==> src/rtl/scoreboard_hazard_unit.sv <==
// Per-register pending-write scoreboard gating decode issue (optional SCOREBOARD_BYPASS_EN writeback forwarding).
// Latency: issue_ready_o/stall flags combinational; busy_o and err_o registered, busy visible the cycle after issue.
// Backpressure: issue_ready_o low holds decode; stall causes may assert together, only when dec_valid_i is high.
module scoreboard_hazard_unit #(
    parameter int REGISTER_WIDTH = 5,
    parameter int MAX_LAT        = 8,
    parameter int WB_PORTS       = 1,
    parameter int VAR_DEPTH      = 4,
    parameter int LAT_WIDTH      = $clog2(MAX_LAT + 1)
) (
    input  logic                        clk_i,
    input  logic                        rst_i,
    input  logic                        dec_valid_i,
    input  logic [REGISTER_WIDTH-1:0]   rs1_i,
    input  logic [REGISTER_WIDTH-1:0]   rs2_i,
    input  logic                        rs1_needed_i,
    input  logic                        rs2_needed_i,
    input  logic [REGISTER_WIDTH-1:0]   rd_i,
    input  logic                        rd_wr_en_i,
    input  logic [LAT_WIDTH-1:0]        lat_i,
    input  logic                        var_done_i,
    input  logic [REGISTER_WIDTH-1:0]   var_rd_i,
    output logic                        issue_ready_o,
    output logic                        raw_stall_o,
    output logic                        waw_stall_o,
    output logic                        wb_stall_o,
    output logic                        var_full_stall_o,
    output logic [2**REGISTER_WIDTH-1:0] busy_o,
    output logic                        err_o
);
    localparam int NUM_REGS = 2**REGISTER_WIDTH;
    localparam int SLOT_W   = $clog2(WB_PORTS + 1);
    localparam int VAR_W    = $clog2(VAR_DEPTH + 1);

    logic [NUM_REGS-1:0]  busy;
    logic [LAT_WIDTH-1:0] cnt  [NUM_REGS];
    logic [SLOT_W-1:0]    slot [MAX_LAT+1];
    logic [VAR_W-1:0]     var_cnt;
    logic                 err;

    logic              lat_is_var, lat_bad, var_done_ok;
    logic              rs1_byp, rs2_byp, rs1_haz, rs2_haz;
    logic              lat_err, fire, mark, fix_wr, var_wr;
    logic [SLOT_W-1:0] slot_at_lat;

    always_comb begin
        slot_at_lat = '0;
        for (int j = 0; j <= MAX_LAT; j++) begin
            if (lat_i == LAT_WIDTH'(j)) slot_at_lat = slot[j];
        end
    end

    assign lat_is_var  = (lat_i == '0);
    assign lat_bad     = (lat_i > LAT_WIDTH'(MAX_LAT));
    assign var_done_ok = var_done_i && busy[var_rd_i] && (cnt[var_rd_i] == '0) && (var_cnt != '0);

`ifdef SCOREBOARD_BYPASS_EN
    // Writeback-to-decode forwarding covers a source written back this cycle.
    assign rs1_byp = (cnt[rs1_i] == LAT_WIDTH'(1)) || (var_done_ok && var_rd_i == rs1_i);
    assign rs2_byp = (cnt[rs2_i] == LAT_WIDTH'(1)) || (var_done_ok && var_rd_i == rs2_i);
`else
    assign rs1_byp = 1'b0;
    assign rs2_byp = 1'b0;
`endif

    assign rs1_haz = rs1_needed_i && (rs1_i != '0) && busy[rs1_i] && !rs1_byp;
    assign rs2_haz = rs2_needed_i && (rs2_i != '0) && busy[rs2_i] && !rs2_byp;

    assign raw_stall_o = dec_valid_i && (rs1_haz || rs2_haz);
    assign waw_stall_o = dec_valid_i && rd_wr_en_i && (rd_i != '0) && busy[rd_i];
    assign wb_stall_o  = dec_valid_i && rd_wr_en_i && !lat_is_var && !lat_bad &&
                         (slot_at_lat == SLOT_W'(WB_PORTS));
    // A legal var_done_i frees an entry this cycle, so a full queue can still accept one more.
    assign var_full_stall_o = dec_valid_i && rd_wr_en_i && lat_is_var &&
                              (var_cnt == VAR_W'(VAR_DEPTH)) && !var_done_ok;
    assign lat_err = dec_valid_i && lat_bad;

    assign issue_ready_o = !rst_i && !(raw_stall_o || waw_stall_o || wb_stall_o ||
                                       var_full_stall_o || lat_err);

    assign fire   = dec_valid_i && issue_ready_o;
    assign mark   = fire && rd_wr_en_i && (rd_i != '0);
    assign fix_wr = fire && rd_wr_en_i && !lat_is_var;
    assign var_wr = mark && lat_is_var;

    always_ff @(posedge clk_i) begin
        if (rst_i) begin
            busy    <= '0;
            var_cnt <= '0;
            err     <= 1'b0;
            for (int r = 0; r < NUM_REGS; r++) cnt[r] <= '0;
            for (int j = 0; j <= MAX_LAT; j++) slot[j] <= '0;
        end else begin
            for (int r = 0; r < NUM_REGS; r++) begin
                if (busy[r] && cnt[r] > LAT_WIDTH'(1)) begin
                    cnt[r] <= cnt[r] - LAT_WIDTH'(1);
                end else if (busy[r] && cnt[r] == LAT_WIDTH'(1)) begin
                    busy[r] <= 1'b0;
                    cnt[r]  <= '0;
                end
            end
            if (var_done_ok) busy[var_rd_i] <= 1'b0;
            // WAW guarantees the issuing rd is not being cleared in the same cycle.
            if (mark) begin
                busy[rd_i] <= 1'b1;
                cnt[rd_i]  <= lat_i;
            end

            // slot[k] counts fixed writebacks due k cycles from now.
            for (int j = 0; j < MAX_LAT; j++) begin
                slot[j] <= slot[j+1] + SLOT_W'(fix_wr && (lat_i == LAT_WIDTH'(j + 1)));
            end
            slot[MAX_LAT] <= '0;

            case ({var_wr, var_done_ok})
                2'b10:   var_cnt <= var_cnt + VAR_W'(1);
                2'b01:   var_cnt <= var_cnt - VAR_W'(1);
                default: var_cnt <= var_cnt;
            endcase

            if (lat_err || (var_done_i && !var_done_ok)) err <= 1'b1;
        end
    end

    assign busy_o = busy;
    assign err_o  = err;
endmodule

==> config.mk <==
export PLATFORM = ihp-sg13g2
export DESIGN_NAME = scoreboard_hazard_unit
export DESIGN_NICKNAME = d
export VERILOG_FILES = /design/src/rtl/scoreboard_hazard_unit.sv
export SDC_FILE = /design/constraint.sdc
export NUM_CORES = 1
export LEC_CHECK = 0
export CAP_MARGIN = 20
export CORE_MARGIN = 24
export CORE_UTILIZATION = 40
export DETAILED_ROUTE_END_ITERATION = 10
export DONT_BUFFER_PORTS = 1
export PLACE_DENSITY = 0.51
export SYNTH_ARGS = -nofsm -noshare
export SYNTH_HDL_FRONTEND = slang
export SYNTH_SLANG_ARGS = --single-unit
export TNS_END_PERCENT = 100
==> constraint.sdc <==
create_clock -name clk_i -period 5.5 [get_ports clk_i]
set_clock_uncertainty 0.05 [all_clocks]
set_input_delay 1.1 -clock clk_i [delete_from_list [all_inputs] [get_ports clk_i]]
set_output_delay 1.1 -clock clk_i [all_outputs]
set_load 0.02 [all_outputs]
==> flow_summary_export.csv, run 1 <==
group,metric,value,unit
outcome,run_status,"finished with violations",
outcome,violations,"max-fanout violations",
global_route,antenna_found_initial,0,
yosys,yosys.cell_types.count,37,
worst_hold_path,worstHoldPathType,"register to register",
floorplanning,rows,61,
floorplanning,dieWidth,282,um
finish,antenna_cells,0,
floorplanning,fp.coreArea,0.0539,mm2
yosys,synthesis.area,0.0219,mm2
cts,cts_buffers,49,
setup_path,crit_path_max_fanout,17,
setup_path,worst_ep_arrival_time,2.88,ns
placed_design,place_area,0.0220,mm2
timing,finalCritPeriodShare,73.3,%
detailed_routing,drtPass1Iterations,5,
global_route,grt_overflow,0,
cts,clk_latency,0.38,ns
global_route,grt_pass1_vias,10600,
placed_design,gp_congestion,0.503,
timing,tightest_slew,0.762,ns
timing,hold-worst-slack,0.237,ns
detailed_routing,viasPerCell,6.78,
detailed_routing,num_vias,10900,
global_route,grt_pass1_wl,83.2,mm
detailed_routing,first_iter_violations,548,
floorplanning,initial_utilization,40.6,%
placed_design,io_buffers,0,
pwr,total_power,3130,uW
cts,htreeDepth,5,
placed_design,dpl.hpwl,41.1,mm
floorplanning,die_y,282,um
yosys,syn_avg_cell_area,14.6,um2
cts,post_cts_resized,0,
yosys,synth_top_area_share,38.3,%
timing,period_minus_slack,4.03,ns
job,maxCapViolations,0,
cts,cts_setup_buffers,0,
floorplanning,tap_cells,0,
yosys,yosys.area.top_type,"dfrbpq_1",
setup_path,crit_path_end_kind,"output pin",
cts,cts_root_buf,"buf_8",
finish,nets,1629,
timing,drv_fanout,1,
cts,clk_pin_slew_worst_paths,0.03,ns
finish,area_delta_synth_final,7.81,%
setup_path,r2r_start,"cnt[8][2]$_DFFE_PP_",
worst_hold_path,hp-start,"slot[0][2]$_SDFF_PP0_",
detailed_routing,drt_wl_total,56.8,mm
finish,post_route_cells_drive_above_1_share,4.42,%
pwr,cellPowerDensity,133,mW/mm2
detailed_routing,routedWlPerCell,35.3,um
yosys,ys_ff_latch,171,
setup_path,crit_type,"input pin to output pin",
floorplanning,io_pins,69,
yosys,yosysWarningCount,2,
timing,drv_slew,0,
yosys,syn-instance-count,1497,
setup_path,crit_start,"var_rd_i[1]",
timing,timing.fmax,248,MHz
timing,grt_setup_unrepaired,"no",
placed_design,placedCellCount,1547,
yosys,netlist_top_cells_area,"dfrbpq_1 38%, mux2_1 8.5%, a21oi_1 4.8%",
yosys,seq_area_frac_synth,38.3,%
timing,relSlewSlack,69.6,%
floorplanning,die_area,0.0794,mm2
global_route,grt_max_degree,134,
cts,cts_tree,"built",
global_route,grt_use_total,9.22,%
detailed_routing,ant_nets,0,
finish,finalInstanceArea,0.0236,mm2
pwr,ir_worst_vdd,0.00199,V
detailed_routing,drc,0,
pwr,p_leak,1.98,uW
finish,layout.cells.non_filler,1607,
setup_path,startpoint_type,"input pin",
timing,tns,0,ns
timing,finalSetupViolations,0,
timing,finalHoldViolCount,0,
cts,cts_hold_buf,0,
cts,clock_sinks,171,
setup_path,cp_data_required_time,4.35,ns
cts,clock_path_buffers,3,
## worst paths after layout
kind	end	slack, ns	cells past startpoint
max	issue_ready_o	1.47	10
max reg2reg	cnt[20][1]$_DFFE_PP_	2.05	11
min reg2reg	slot[0][1]$_SDFF_PP0_	0.24	2
min	slot[0][1]$_SDFF_PP0_	0.24	2
## layout make-up
cell class	instances	area (um2)
fillers	3355	30300
multi-input cells	1089	11700
flip-flops and latches	171	8380
clock buffers	49	1500
tie cells	171	1240
inverters	79	445
repair buffers	37	269
clock inverters	11	59.9
## where the power goes
part           switching, uW  internal [uW]
combinational           66.1           44.2
sequential              6.15           1690
clock                    453            870
total                    525           2610
## flip-flops by register name (all words and copies together) (netlist names)
| name | cells |
|---|---|
| busy_o | 32 |
| cnt | 128 |
| err_o | 1 |
| slot | 7 |
| var_cnt | 3 |
## synthesized netlist by cell type (all sizes together)
cell	instances
a21oi	116
and2	22
nand3b	13
xor2	5
nand2	120
or4	18
mux4	21
mux2	103
nand2b	45
nand4	44
o21ai	104
buf	157
nor3	92
dfrbpq	171
xnor2	7
a22oi	27
nor2b	37
nor4	50
or3	10
a221oi	7
a21o	9
or2	15
nor2	128
nand3	83
inv	79
and4	3
and3	10
tiehi	1
## layer usage
metal   vias to the layer above  routed length (um)  GRT usage [%]
Metal1                     5441                   -              -
Metal2                     5152               27100           20.8
Metal3                      301               28000           16.4
Metal4                        4                1650         0.0909
Metal5                        -                  32              0
## stage by stage
stage | worst slack, ns | utilization, %
2_1_floorplan | 1.76 | -
3_3_place_gp | 1.51 | 40.8
3_5_place_dp | 1.43 | 40.8
4_1_cts | 1.43 | 43.8
5_1_grt | 1.31 | 43.8
6_report | 1.47 | 43.8
## placed cells by master (no fill, tap or decap), types with 13 or more instances in the layout
master | Yosys | final
nand2b_1 | 45 | 45
nor2b_1 | 36 | 36
mux2_1 | 103 | 103
or4_1 | 18 | 18
nand2_1 | 111 | 111
nor2_1 | 128 | 128
buf_16 | 0 | 16
nand3b_1 | 13 | 13
a22oi_1 | 27 | 27
nand3_1 | 83 | 83
dfrbpq_1 | 171 | 171
inv_1 | 77 | 88
or2_1 | 15 | 15
buf_8 | 6 | 33
nor3_1 | 86 | 86
buf_1 | 109 | 37
tiehi | 1 | 171
and2_1 | 22 | 22
nor4_1 | 46 | 46
nand4_1 | 44 | 44
mux4_1 | 21 | 21
o21ai_1 | 104 | 104
a21oi_1 | 116 | 116
## kinds of logic (layout without fill, tap and decap cells)
| kind of cell | after synthesis | count (layout) | share of synthesized area (%) |
|---|---|---|---|
| buffers and inverters | 236 | 176 | 8.24 |
| XOR/XNOR | 12 | 12 | 0.796 |
| flip-flops | 171 | 171 | 38.3 |
| other | 1 | 171 | 0.0332 |
| AND/OR/NAND/NOR | 690 | 690 | 29.0 |
| multiplexers | 124 | 124 | 12.2 |
| AO/OA/AOI/OAI | 263 | 263 | 11.5 |
## worst max-delay path: stages
cell and delay, ns:
inv_2 0.05, buf_1 0.14, nor4_1 0.19, nor4_1 0.10, or4_1 0.22, nor4_2 0.25, or2_1 0.25, inv_8 0.04
buf_1 0.21, nor2_1 0.32
No activity file was read; power rests on OpenSTA's default activity.
==> inputs of run 2 (changes only) <==
--- a/config.mk
+++ b/config.mk
@@ -10,7 +10,7 @@
 export CORE_UTILIZATION = 40
 export DETAILED_ROUTE_END_ITERATION = 10
 export DONT_BUFFER_PORTS = 1
-export PLACE_DENSITY = 0.51
+export PLACE_DENSITY = 0.53
 export SYNTH_ARGS = -nofsm -noshare
 export SYNTH_HDL_FRONTEND = slang
 export SYNTH_SLANG_ARGS = --single-unit
==> constraint.sdc (replaced) <==
create_clock -name clk_i -period 3.3 [get_ports clk_i]
set_clock_uncertainty 0.05 [all_clocks]
set_input_delay 0.66 -clock clk_i [delete_from_list [all_inputs] [get_ports clk_i]]
set_output_delay 0.66 -clock clk_i [all_outputs]
set_load 0.02 [all_outputs]
==> flow_summary_export.csv, run 2 (synthesized netlist as in run 1, its figures left out) <==
group,metric,value,unit
global_route,grt_pass1_vias,10700,
cts,cts_setup_buffers,0,
finish,largest_register_ffs,128,
finish,multi_input_comb_area,0.0117,mm2
setup_path,crit_family,"simple AND/OR/NAND/NOR gates",
cts,clock_sinks,171,
finish,final_cell_mix,"171 x dfrbpq_1, 171 x tiehi, 128 x nor2_1",
global_route,grt_max_degree,134,
timing,tns,0,ns
cts,htreeDepth,5,
detailed_routing,viasPerCell,6.65,
timing,finalHoldViolCount,0,
placed_design,pre_cts_slack,0.0836,ns
global_route,grt_overflow,0,
outcome,run_status,"finished with violations",
cts,cts_buffers,49,
finish,nets,1653,
floorplanning,initial_utilization,40.6,%
cts,cts_hold_buf,0,
cts,clk_latency,0.38,ns
detailed_routing,drtPass1Iterations,5,
placed_design,gp_congestion,0.505,
detailed_routing,drt-metal2-wl,26.5,mm
floorplanning,fp.coreArea,0.0539,mm2
detailed_routing,ant_nets,0,
setup_path,worst_ep_arrival_time,2.36,ns
timing,relSlewSlack,82.5,%
setup_path,slowest_delay,0.26,ns
floorplanning,rows,61,
floorplanning,io_pins,69,
timing,tightest_slew,0.438,ns
floorplanning,die_area,0.0794,mm2
floorplanning,dieWidth,282,um
placed_design,dpl.hpwl,40.3,mm
detailed_routing,route.metal3.wl,26.7,mm
floorplanning,die_y,282,um
finish,post_route_cells_drive_above_1_share,5.09,%
detailed_routing,first_iter_violations,569,
worst_hold_path,worstHoldPathType,"register to register",
setup_path,path_cells,"inv_1 -> mux2_1 -> a22oi_1 -> nand4_1 -> nor4_2 -> or2_1 -> inv_8 -> nor2_1",
placed_design,io_buffers,0,
pwr,ir_worst_vdd,0.00528,V
global_route,grt_use_total,8.96,%
finish,area_delta_synth_final,8.93,%
detailed_routing,num_vias,10800,
outcome,violations,"max-fanout violations",
finish,antenna_cells,0,
detailed_routing,drt_wl_total,55.1,mm
finish,fillers,3358,
setup_path,slowest_stage,"mux2_1",
cts,cts_tree,"built",
setup_path,startpoint_type,"input pin",
timing,drv_fanout,1,
setup_path,crit_buf_inv,2,
pwr,p_leak,1.97,uW
pwr,cellPowerDensity,218,mW/mm2
job,maxCapViolations,0,
cts,post_cts_resized,0,
setup_path,crit_type,"input pin to output pin",
cts,clk_pin_slew_worst_paths,0.03,ns
setup_path,crit_path_end_kind,"output pin",
setup_path,cp_data_required_time,2.59,ns
timing,grt_setup_unrepaired,"no",
finish,seqCellArea,0.00838,mm2
detailed_routing,routedWlPerCell,33.8,um
global_route,antenna_found_initial,0,
timing,setup_ws,0.228,ns
floorplanning,tap_cells,0,
setup_path,crit_path_max_fanout,27,
finish,top_register,"cnt",
timing,timing.fmax,325,MHz
cts,cts_root_buf,"buf_8",
cts,clock_path_buffers,3,
timing,finalSetupViolations,0,
detailed_routing,dr_wl_metal4,1.70,mm
timing,finalCritPeriodShare,93.1,%
timing,drv_slew,0,
global_route,grt_pass1_wl,81.4,mm
detailed_routing,drc,0,
detailed_routing,top_layer,"Metal5",
timing,period_minus_slack,3.07,ns
run 2: cell count changes in the layout (fill, tap and decap cells not counted), sizes merged:
| cell | delta |
|---|---|
| buf | +24 |
run 2: path summary, 6_finish.rpt:
path                            slack [ns]  cells after the start                   from                     to
worst max-delay path                  0.23                      8            var_rd_i[0]          issue_ready_o
worst min-delay path                  0.24                      2  slot[0][2]$_SDFF_PP0_  slot[0][1]$_SDFF_PP0_
worst max register to register        0.64                     10  busy_o[31]$_SDFF_PP0_   cnt[16][0]$_DFFE_PP_
worst min register to register        0.24                      2  slot[0][2]$_SDFF_PP0_  slot[0][1]$_SDFF_PP0_
run 2: metrics by stage:
step | util [%] | area (um2) | instances | hold slack, ns | power, uW
2_1_floorplan | - | 23100 | 1667 | 0.220 | 3050
3_3_place_gp | 41.3 | 22300 | 1571 | 0.231 | 3040
3_5_place_dp | 41.3 | 22300 | 1571 | 0.233 | 3040
4_1_cts | 44.2 | 23800 | 1631 | 0.244 | 5220
5_1_grt | 44.2 | 23800 | 1631 | 0.259 | 5340
6_report | 44.2 | 23800 | 1631 | 0.238 | 5200
run 2: per-layer routing:
layer | GRT usage [%] | vias to the layer above
Metal1 | - | 5495
Metal2 | 20.5 | 5065
Metal3 | 15.8 | 277
Metal4 | 0.0374 | 7
Metal5 | 0 | -
run 2: worst register-to-register path: cells and delay by family, from the launching register on:
kind                   cells  stage delay [ns]
buffers and inverters      1             0.23
multiplexers               1             0.25
AND/OR/NAND/NOR            5             1.24
flip-flops                 1             0.32
AO/OA/AOI/OAI              3             0.47
run 2: where the power goes:
group	switching (uW)	internal, uW
sequential	9.87	2820
clock	728	1450
combinational	110	78.2
total	848	4350
run 2: area by class of cell:
class,instances,area share (%)
Clock buffer,49,6.31
Clock inverter,11,0.251
Tie cell,171,5.21
Inverter,79,1.87
Sequential cell,171,35.2
Timing Repair Buffer,61,2.16
Multi-Input combinational cell,1089,49.0
==> inputs of run 3 (changes only) <==
--- a/config.mk
+++ b/config.mk
@@ -10,7 +10,6 @@
 export CORE_UTILIZATION = 40
 export DETAILED_ROUTE_END_ITERATION = 10
 export DONT_BUFFER_PORTS = 1
-export PLACE_DENSITY = 0.53
 export SYNTH_ARGS = -nofsm -noshare
 export SYNTH_HDL_FRONTEND = slang
 export SYNTH_SLANG_ARGS = --single-unit
==> constraint.sdc (replaced) <==
create_clock -name clk_i -period 3.3 [get_ports clk_i]
set_clock_uncertainty 0.05 [all_clocks]
set_input_delay 0.33 -clock clk_i [delete_from_list [all_inputs] [get_ports clk_i]]
set_output_delay 0.33 -clock clk_i [all_outputs]
set_load 0.02 [all_outputs]
==> flow_summary_export.csv, run 3 (synthesized netlist as in run 1, its figures left out) <==
group,metric,value,unit
timing,tns,0,ns
timing,finalCritPeriodShare,89.3,%
setup_path,r2r_start,"busy_o[23]$_SDFF_PP0_",
setup_path,crit_buf_inv,1,
detailed_routing,drt_wl_total,53.5,mm
job,maxCapViolations,0,
detailed_routing,drc,0,
placed_design,place_area,0.0221,mm2
placed_design,io_buffers,0,
floorplanning,initial_utilization,40.6,%
setup_path,crit_path_end_kind,"output pin",
global_route,grt_use_total,8.76,%
global_route,grt_pass1_wl,80.2,mm
placed_design,gp_congestion,0.516,
detailed_routing,first_iter_violations,838,
timing,drv_fanout,1,
pwr,total_power,5190,uW
cts,clock_path_buffers,3,
setup_path,crit_start,"busy_o[23]$_SDFF_PP0_",
finish,top_register,"cnt",
finish,area_delta_synth_final,8.45,%
global_route,grt_max_degree,134,
outcome,run_status,"finished with violations",
detailed_routing,routedWlPerCell,33.0,um
pwr,ir_worst_vdd,0.00309,V
floorplanning,dieWidth,282,um
floorplanning,die_y,282,um
floorplanning,io_pins,69,
timing,tightest_slew,0.587,ns
setup_path,slowest_delay,0.36,ns
finish,post_route_cells_drive_above_1_share,4.56,%
placed_design,dpl.hpwl,38.9,mm
timing,grt_setup_unrepaired,"no",
timing,finalSetupViolations,0,
setup_path,crit_family,"simple AND/OR/NAND/NOR gates",
detailed_routing,ant_nets,0,
floorplanning,die_area,0.0794,mm2
finish,finalInstanceArea,0.0237,mm2
placed_design,placedCellCount,1561,
timing,setup_ws,0.352,ns
finish,fillers,3257,
timing,hold-worst-slack,-0.0262,ns
detailed_routing,dr_wl_metal4,2.64,mm
setup_path,path_depth,8,
pwr,p_leak,1.99,uW
cts,cts_tree,"built",
cts,clk_latency,0.38,ns
cts,post_cts_resized,0,
timing,relSlewSlack,76.6,%
cts,cts_root_buf,"buf_8",
finish,final_cell_mix,"171 x dfrbpq_1, 171 x tiehi, 128 x nor2_1",
timing,period_minus_slack,2.95,ns
finish,largest_register_ffs,128,
setup_path,cp_common_cell,"mux4_1",
finish,layout.cells.non_filler,1623,
global_route,grt_overflow,0,
cts,clk_pin_slew_worst_paths,0.03,ns
global_route,antenna_found_initial,0,
finish,nets,1645,
floorplanning,rows,61,
global_route,grt-busiest-layer,"Metal2",
setup_path,rr_worst_depth,11,
setup_path,rr_endpoint,"cnt[4][0]$_DFFE_PP_",
placed_design,pre_cts_slack,0.413,ns
setup_path,cp_data_required_time,2.92,ns
detailed_routing,route.metal3.wl,24.9,mm
setup_path,startpoint_type,"register",
outcome,violations,"negative hold slack, max-fanout violations",
timing,finalHoldViolCount,12,
detailed_routing,drt-metal2-wl,25.8,mm
cts,clock_sinks,171,
floorplanning,fp.coreArea,0.0539,mm2
worst_hold_path,worstHoldPathType,"input pin to register",
pwr,cellPowerDensity,219,mW/mm2
global_route,grtUsagemetal3,14.7,%
global_route,grt_use_metal2,20.2,%
timing,timing.fmax,339,MHz
global_route,grt_pass1_vias,10700,
detailed_routing,drtPass1Iterations,5,
finish,antenna_cells,0,
cts,cts_buffers,49,
detailed_routing,viasPerCell,6.79,
setup_path,path_cells,"mux4_1 -> mux4_1 -> or2_1 -> nand4_1 -> o21ai_1 -> or3_1 -> nor2_1 -> buf_2",
setup_path,worst_ep_arrival_time,2.57,ns
cts,htreeDepth,5,
setup_path,r2r_setup_slack,0.40,ns
global_route,use_metal4,0.695,%
setup_path,crit_path_max_fanout,8,
setup_path,crit_end,"issue_ready_o",
floorplanning,tap_cells,0,
timing,drv_slew,0,
setup_path,crit_type,"register to output pin",
detailed_routing,num_vias,11000,
worst_hold_path,hold_depth,1,
setup_path,slowest_stage,"nor2_1",
[run 3: worst min-delay path by stage]
stage                            end  slack (ns)             startpoint
5_1_grt        slot[0][7]$_SDFF_PP0_       0.004                  rst_i
3_5_place_dp   slot[0][5]$_SDFF_PP0_        0.23  slot[0][6]$_SDFF_PP0_
2_1_floorplan  slot[0][1]$_SDFF_PP0_        0.22  slot[0][2]$_SDFF_PP0_
4_1_cts        slot[0][6]$_SDFF_PP0_       0.007                  rst_i
3_3_place_gp   slot[0][1]$_SDFF_PP0_        0.23  slot[0][2]$_SDFF_PP0_
6_report       slot[0][3]$_SDFF_PP0_       -0.03                  rst_i
[run 3: report_power, final]
group	switching (uW)	internal, uW
Sequential	10.3	2820
Combinational	109	75.7
Clock	722	1450
Total	842	4350
[run 3: cell type report]
cell class / instances / area (um2) / area share, %
Clock buffer: 49 / 1500 / 6.34
Sequential cell: 171 / 8380 / 35.3
Tie cell: 171 / 1240 / 5.23
Inverter: 79 / 445 / 1.87
Timing Repair Buffer: 53 / 408 / 1.72
Multi-Input combinational cell: 1089 / 11700 / 49.3
Clock inverter: 11 / 59.9 / 0.252
[run 3: per-stage QoR]
| stage | util [%] | hold slack, ns |
|---|---|---|
| after floorplan | - | 0.220 |
| after global placement | 41.0 | 0.226 |
| after detailed placement | 41.0 | 0.233 |
| after CTS | 44.0 | 0.00699 |
| after global routing | 44.0 | 0.00400 |
| final | 44.0 | -0.0262 |
[run 3: timing repair]
action,in CTS,in global routing
setup buffers,0,0
endpoints found under the hold margin,1,4
hold buffers,1,1
[run 3: worst register-to-register path: cells and delay by family (launching register included)]
| family | cells | stage delay [ns] |
|---|---|---|
| flip-flops | 1 | 0.31 |
| buffers and inverters | 2 | 0.45 |
| AO/OA/AOI/OAI | 2 | 0.36 |
| multiplexers | 2 | 0.45 |
| AND/OR/NAND/NOR | 5 | 1.13 |
[run 3: routing by layer]
| layer | part of all wire (%) | up-vias |
|---|---|---|
| Metal1 | - | 5470 |
| Metal4 | 4.9 | 16 |
| Metal3 | 47 | 373 |
| Metal2 | 48 | 5154 |
| Metal5 | 0.35 | - |
